===== src/rtl/sort_seq.sv =====
// sort_seq: odd-even transposition sorter, one compare-exchange phase per clock.
// Exits early once two consecutive phases make no swap; start/busy/done handshake.
module sort_seq #(
  parameter int N  = 4,
  parameter int W  = 4,
  parameter int PW = $clog2(N+1)
) (
  input  logic           clk,
  input  logic           rst,
  input  logic           start,
  input  logic           desc,
  input  logic [N*W-1:0] din,
  output logic           busy,
  output logic           done,
  output logic [N*W-1:0] dout,
  output logic [PW-1:0]  passes
);

  typedef enum logic [1:0] {S_IDLE, S_SORT, S_DONE} state_t;

  state_t         state, state_nxt;
  logic [N*W-1:0] v, v_nxt;
  logic [PW-1:0]  p;
  logic           desc_q;
  logic           prev_noswap;
  logic           noswap;
  logic           last_phase;
  logic [W-1:0]   a, b;

  // Even phases pair (0,1),(2,3)...; odd phases pair (1,2),(3,4)...
  // Pairs within one phase are disjoint, so every compare reads the pre-phase vector.
  always_comb begin
    v_nxt  = v;
    noswap = 1'b1;
    a      = '0;
    b      = '0;
    for (int k = 0; k < N-1; k++) begin
      a = v[k*W +: W];
      b = v[(k+1)*W +: W];
      if (((k % 2) == 1) == p[0] && (desc_q ? (b > a) : (b < a))) begin
        v_nxt[k*W +: W]     = b;
        v_nxt[(k+1)*W +: W] = a;
        noswap              = 1'b0;
      end
    end
  end

  assign last_phase = (p == PW'(N-1)) || ((p != '0) && noswap && prev_noswap);

  always_ff @(posedge clk or posedge rst) begin
    if (rst) state <= S_IDLE;
    else     state <= state_nxt;
  end

  always_comb begin
    state_nxt = state;
    busy      = 1'b0;
    done      = 1'b0;
    case (state)
      S_IDLE: begin
        if (start) state_nxt = S_SORT;
      end
      S_SORT: begin
        busy = 1'b1;
        if (last_phase) state_nxt = S_DONE;
      end
      S_DONE: begin
        done      = 1'b1;
        state_nxt = start ? S_SORT : S_IDLE;
      end
      default: state_nxt = S_IDLE;
    endcase
  end

  always_ff @(posedge clk or posedge rst) begin
    if (rst) begin
      v           <= '0;
      p           <= '0;
      desc_q      <= 1'b0;
      prev_noswap <= 1'b0;
      dout        <= '0;
      passes      <= '0;
    end else if (state == S_SORT) begin
      v <= v_nxt;
      if (last_phase) begin
        dout   <= v_nxt;
        passes <= p + PW'(1);
      end else begin
        p           <= p + PW'(1);
        prev_noswap <= noswap;
      end
    end else if (start) begin
      v           <= din;
      desc_q      <= desc;
      p           <= '0;
      prev_noswap <= 1'b0;
    end
  end

endmodule


===== config.mk =====
export PLATFORM = asap7
export DESIGN_NAME = sort_seq
export DESIGN_NICKNAME = d
export VERILOG_FILES = /design/src/rtl/sort_seq.sv
export SDC_FILE = /design/constraint.sdc
export NUM_CORES = 1
export LEC_CHECK = 0
export BUFFER_PORTS_ARGS = -buffer_cell BUFx2_ASAP7_75t_R
export CELL_PAD_IN_SITES_DETAIL_PLACEMENT = 0
export CELL_PAD_IN_SITES_GLOBAL_PLACEMENT = 2
export CORE_UTILIZATION = 40
export CORNER = BC
export CTS_CLUSTER_SIZE = 8
export DETAILED_ROUTE_END_ITERATION = 7
export PLACE_DENSITY_LB_ADDON = 0.1
export SLEW_MARGIN = 15
export SYNTH_ARGS = -nofsm -noshare
export SYNTH_HDL_FRONTEND = slang
export SYNTH_SLANG_ARGS = --single-unit

===== constraint.sdc =====
# times in ps, capacitances in fF
create_clock -name clk -period 370 [get_ports clk]
set_clock_uncertainty 20 [all_clocks]
set_input_delay 37 -clock clk [delete_from_list [all_inputs] [get_ports clk]]
set_output_delay 37 -clock clk [all_outputs]
set_load 1 [all_outputs]

==> results of run 1 <==
flip-flops by register name (all words and copies together), names as in the netlist:
register     count
dout            16
v               16
p                3
passes           3
state            2
desc_q           1
prev_noswap      1
per-layer routing:
layer	share of wire	global-route usage	wire [µm]
M7	0	0	0
M3	0.46	0.140	416
M5	0.020	0.0170	18
M6	0	0	0
M2	0.45	0.196	404
M4	0.069	0.0188	62
synthesized netlist by cell type (all sizes together) (2+ instances only):
cell type / instances / area share
INV: 39 / 0.043
AO32: 4 / 0.011
XNOR2: 9 / 0.035
OAI22: 2 / 0.0071
AOI22: 2 / 0.0071
OA211: 10 / 0.028
NOR2: 9 / 0.019
AOI21: 23 / 0.065
AO221: 9 / 0.032
OA21: 26 / 0.064
OR3: 10 / 0.021
NAND2: 19 / 0.040
AO21: 28 / 0.060
AND3: 4 / 0.0085
BUF: 22 / 0.045
OAI21: 8 / 0.023
DFFASRHQN: 42 / 0.39
AO22: 4 / 0.013
OR2: 3 / 0.0064
AND2: 20 / 0.043
AOI211: 2 / 0.0085
OA31: 2 / 0.011
kinds of logic after synthesis:
| family | Yosys count | synth area share |
|---|---|---|
| AND/OR/NAND/NOR | 68 | 0.147 |
| AO/OA/AOI/OAI | 122 | 0.339 |
| XOR/XNOR | 9 | 0.0351 |
| buffers and inverters | 61 | 0.0875 |
| flip-flops | 42 | 0.387 |
| other | 1 | 0.00106 |
| adder cells (fa/ha/maj) | 1 | 0.00319 |
worst min-delay path: stages:
cell   delay, ps
BUFx2         10
INVx1          5
BUFx3         39
layout make-up:
type	count	area share
Timing Repair Buffer	70	0.106
Multi-Input combinational cell	200	0.438
Tie cell	42	0.0372
Clock inverter	1	0.00177
Clock buffer	7	0.0157
Tap cell	74	0.0437
Sequential cell	42	0.323
Inverter	39	0.0357
final timing paths:
check / from / to / slack [ps] / cells after the start
max in group asynchronous: rst / v[8] / 302 / 3
hold reg to reg: dout[2] / dout[2] / 19 / 1
hold / removal: rst / dout[3] / 0.9 / 3
setup reg to reg: v[5] / dout[9] / 43 / 9
setup / recovery: v[5] / dout[9] / 43 / 9
min in group clk: din[15] / v[15] / 8 / 4
stage by stage:
step	utilization	setup WS [ps]
floorplan	-	104
global placement	0.465	50.4
detailed placement	0.465	50.1
CTS	0.489	46.5
global route	0.489	35.1
finish	0.489	42.7
timing repair:
item,4_1_cts,5_1_grt
hold endpoints to repair,16,1
hold buffers,21,1
gates resized for setup,0,0
endpoints found under the setup margin,0,0
==> qor.txt, run 1 <==
Status - completed
Cell count after synthesis - 304
Share of cells above drive strength 1 - 0.384
Standard-cell row count - 37
Fin. Hold Viols - 0
Crit path capture type - flop
Post-DP Area - 46.9 µm²
GR Overflow Total - 0
H-Tree Depth - 2
FFs w/ async S/R, synth - 1.00
Avg Inst Size Synth - 0.135 µm²
Crit-path max FO - 20
Crit path buf inv count - 2
Nets - 420
Tcrit/Tclk final - 0.885
Leading register cell type out of synthesis - DFFASRHQNx1
DIE HEIGHT - 12.1 µm
Routed vias - 3049
Overall routing resource usage - 0.0755
Hpwl dp - 657 µm
I/O Buffers - 40
Worst-skew pair later-pin latency - 42 ps
Post-synthesis sequential area ratio - 0.387
Clock Sink Count - 42
Final setup fails - 0
Worst EP required - 377 ps
DR DRC count - 0
FMAX - 3050 MHz
Synth Warn # - 1
Max Transition Viols Final - 0
Vias in the first global route - 2777
Design area - 49.4 µm²
Max-slew headroom - 0.646
Hold Path Class - in2async
Inst Count DP - 445
Area delta synth->final - 19.9%
WL per Instance - 1.90 µm
Seq cells post-synth - 42
Antenna-violating nets left - 0
Final min period - 327 ps
WS Path Type - reg2reg
Multi-input gate area - 21.6 µm²
Number of max-cap violations - 0
Pre-antenna DRT Iters - 4
CTS Root Cell - BUFx2
Core area - 101 µm²
CP max stage cell - DFFASRHQNx1
Area of the mapped netlist - 41.2 µm²
Chip Width - 12.1 µm
Register area - 15.9 µm²
TritonCTS clock tree - done
Least-Margin Pin Slew - 113 ps
DRT iter0 DRCs - 60
Most frequent cells in the layout - BUFx2 (67), DFFASRHQNx1 (42), TIEHIx1 (42), INVx1 (36), AO21x1 (28)
Die area - 147 µm²
Setup tns final - 0 ps
# fillers - 602
Yosys cell types - 33
# Post-CTS Setup Buffers - 0
Longest Clk Path Bufs - 2
Non-Filler Instances - 475
Startpoint types - flop
Gp weighted congestion - 0.527
Top-level I/O count - 41
Drt total wl - 901 µm
Largest net degree at the start of global routing - 43
Antenna Cells - 0
Commonest non-fill, non-tap cell in the layout - BUFx2
Clock transition at path regs - 30 ps
Critical-path cell list - INVx3, AO22x1, AO222x2, AO221x1, NAND2x1, OA31x2, NOR2x1, BUFx3, AOI21x1
CP delay by family, top - compound AO/OA/AOI/OAI gates
Worst EP arrival - 335 ps
First-pass GRT wire length - 1430 µm
CP peak stage delay - 68 ps
CTS buffer count - 5
RSZ-0062 raised after global routing - false
Via-to-Cell Ratio - 6.42
Initial Util - 0.408
Hold Slack - 0.942 ps
Power of run 1 is not shown: default switching activity piles up to over one toggle a cycle in this logic, so the estimate is an artifact.
==> inputs of run 2 (changes only) <==
CORE_ASPECT_RATIO = 2   (was unset)
==> run 2 against run 1 <==
  * Cell count is 5.7% higher
  * Die area is 1.7% higher
  * Register-to-register slack better by 5 ps
  * Wire length grew 2.6%
  * Sequential cell count unchanged
  * Worst hold slack got worse by 0.64 ps
  * Fmax grew 1.7%
  * Setup slack better by 5.4 ps
  * Core utilization is 1.1 points higher
  * Cell area up 1.4%
  * First-iteration DRC count grew 42%
  * Critical endpoint is now dout[12]
==> qor.txt, run 2 (synthesized netlist as in run 1, its figures left out) <==
Status - completed
Top flop regs - dout: 16 flops, v: 16 flops
Commonest non-fill, non-tap cell in the layout - BUFx2
Util after Layout - 0.500
Startpoint types - flop
Fin. Hold Viols - 0
Routed vias - 3037
Setup tns final - 0 ps
DIE HEIGHT - 16.3 µm
Hpwl dp - 699 µm
I/O Buffers - 40
Hold Path Class - in2async
Worst-skew pair later-pin latency - 43 ps
FMAX - 3110 MHz
Inst Count DP - 476
R2R depth - 9
Pre-antenna DRT Iters - 3
TritonCTS clock tree - done
Area delta synth->final - 21.6%
Top-level I/O count - 41
Clock Sink Count - 42
Resized cells post-CTS - 0
Final setup fails - 0
Vias in the first global route - 2831
CTS Root Cell - BUFx4
Crit path capture type - flop
WL per Instance - 1.84 µm
Most frequent cells in the layout - BUFx2 (59), DFFASRHQNx1 (42), TIEHIx1 (42), INVx1 (36), AO21x1 (28)
R2R Path End - dout[12]
Worst EP required - 379 ps
Initial Util - 0.411
Core area - 100 µm²
Worst EP arrival - 331 ps
Die area - 150 µm²
Antenna-violating nets left - 0
Nets - 418
Via-to-Cell Ratio - 6.05
Worst r2r src - v[5]
Gp weighted congestion - 0.529
# Post-CTS Setup Buffers - 0
Least-Margin Pin Slew - 104 ps
Share of cells above drive strength 1 - 0.379
First-pass GRT wire length - 1460 µm
Non-Filler Instances - 502
Antenna Cells - 0
RSZ-0062 raised after global routing - false
Tcrit/Tclk final - 0.870
Post-CTS Hold Buffers - 19
Crit-path max FO - 20
Number of max-cap violations - 0
Hold Slack - 0.305 ps
Max Transition Viols Final - 0
Flop2flop setup slack - 48 ps
Largest net degree at the start of global routing - 43
Chip Width - 9.17 µm
WS Path Type - reg2reg
Clock transition at path regs - 18 ps
GR Overflow Total - 0
Drt total wl - 924 µm
Longest Clk Path Bufs - 2
Overall routing resource usage - 0.0778
Standard-cell row count - 52
CTS buffer count - 5
Final min period - 322 ps
DR DRC count - 0
DRT iter0 DRCs - 85
H-Tree Depth - 2
Max-slew headroom - 0.676
## run 2: cell count changes in the layout (fill, tap and decap cells not counted), sizes merged
cell / before / now
BUF: 77 / 74
## run 2: layer usage
metal | wire length (µm) | GRT usage | vias to the layer above
M3 | 522 | 0.178 | 130
M5 | 22 | 0.0226 | 0
M6 | 0 | 0 | 0
M1 | - | - | 1188
M7 | 0 | 0 | -
M2 | 331 | 0.159 | 1697
M4 | 48 | 0.0144 | 22
## run 2: how the worst max path moves through the flow
stage | slack, ps | start | depth (start not counted) | to
floorplan | 104 | v[5] | 9 | dout[0]
global placement | 52 | v[5] | 9 | dout[12]
detailed placement | 50 | v[5] | 9 | passes[0]
CTS | 48 | v[5] | 9 | passes[0]
global route | 38 | v[5] | 9 | dout[9]
finish | 48 | v[5] | 9 | dout[12]
## run 2: final cells by class
cell class	instances	area, µm²
Clock buffer	6	0.685
Clock inverter	1	0.0729
Fill cell	587	50.0
Inverter	39	1.76
Multi-Input combinational cell	200	21.6
Sequential cell	42	15.9
Tap cell	104	3.03
Tie cell	42	1.84
Timing Repair Buffer	68	5.15
## run 2: critical path, cell delays in order, from the launching register on
cell         delay (ps)
DFFASRHQNx1          65
INVx3                16
AO22x1               22
AO222x2              33
AO221x1              25
NAND2x1              32
OA31x2               35
NOR2x1                8
BUFx3                31
AOI21x1              13
## run 2: through the flow
step                      instance area, µm²  worst slack [ps]
after global placement                  47.9              51.8
after global routing                    50.1              38.4
after floorplan                         43.0               104
after detailed placement                47.9              50.4
final                                   50.1              48.0
after CTS                               50.1              47.9
Power of run 2 is left out for the same reason.
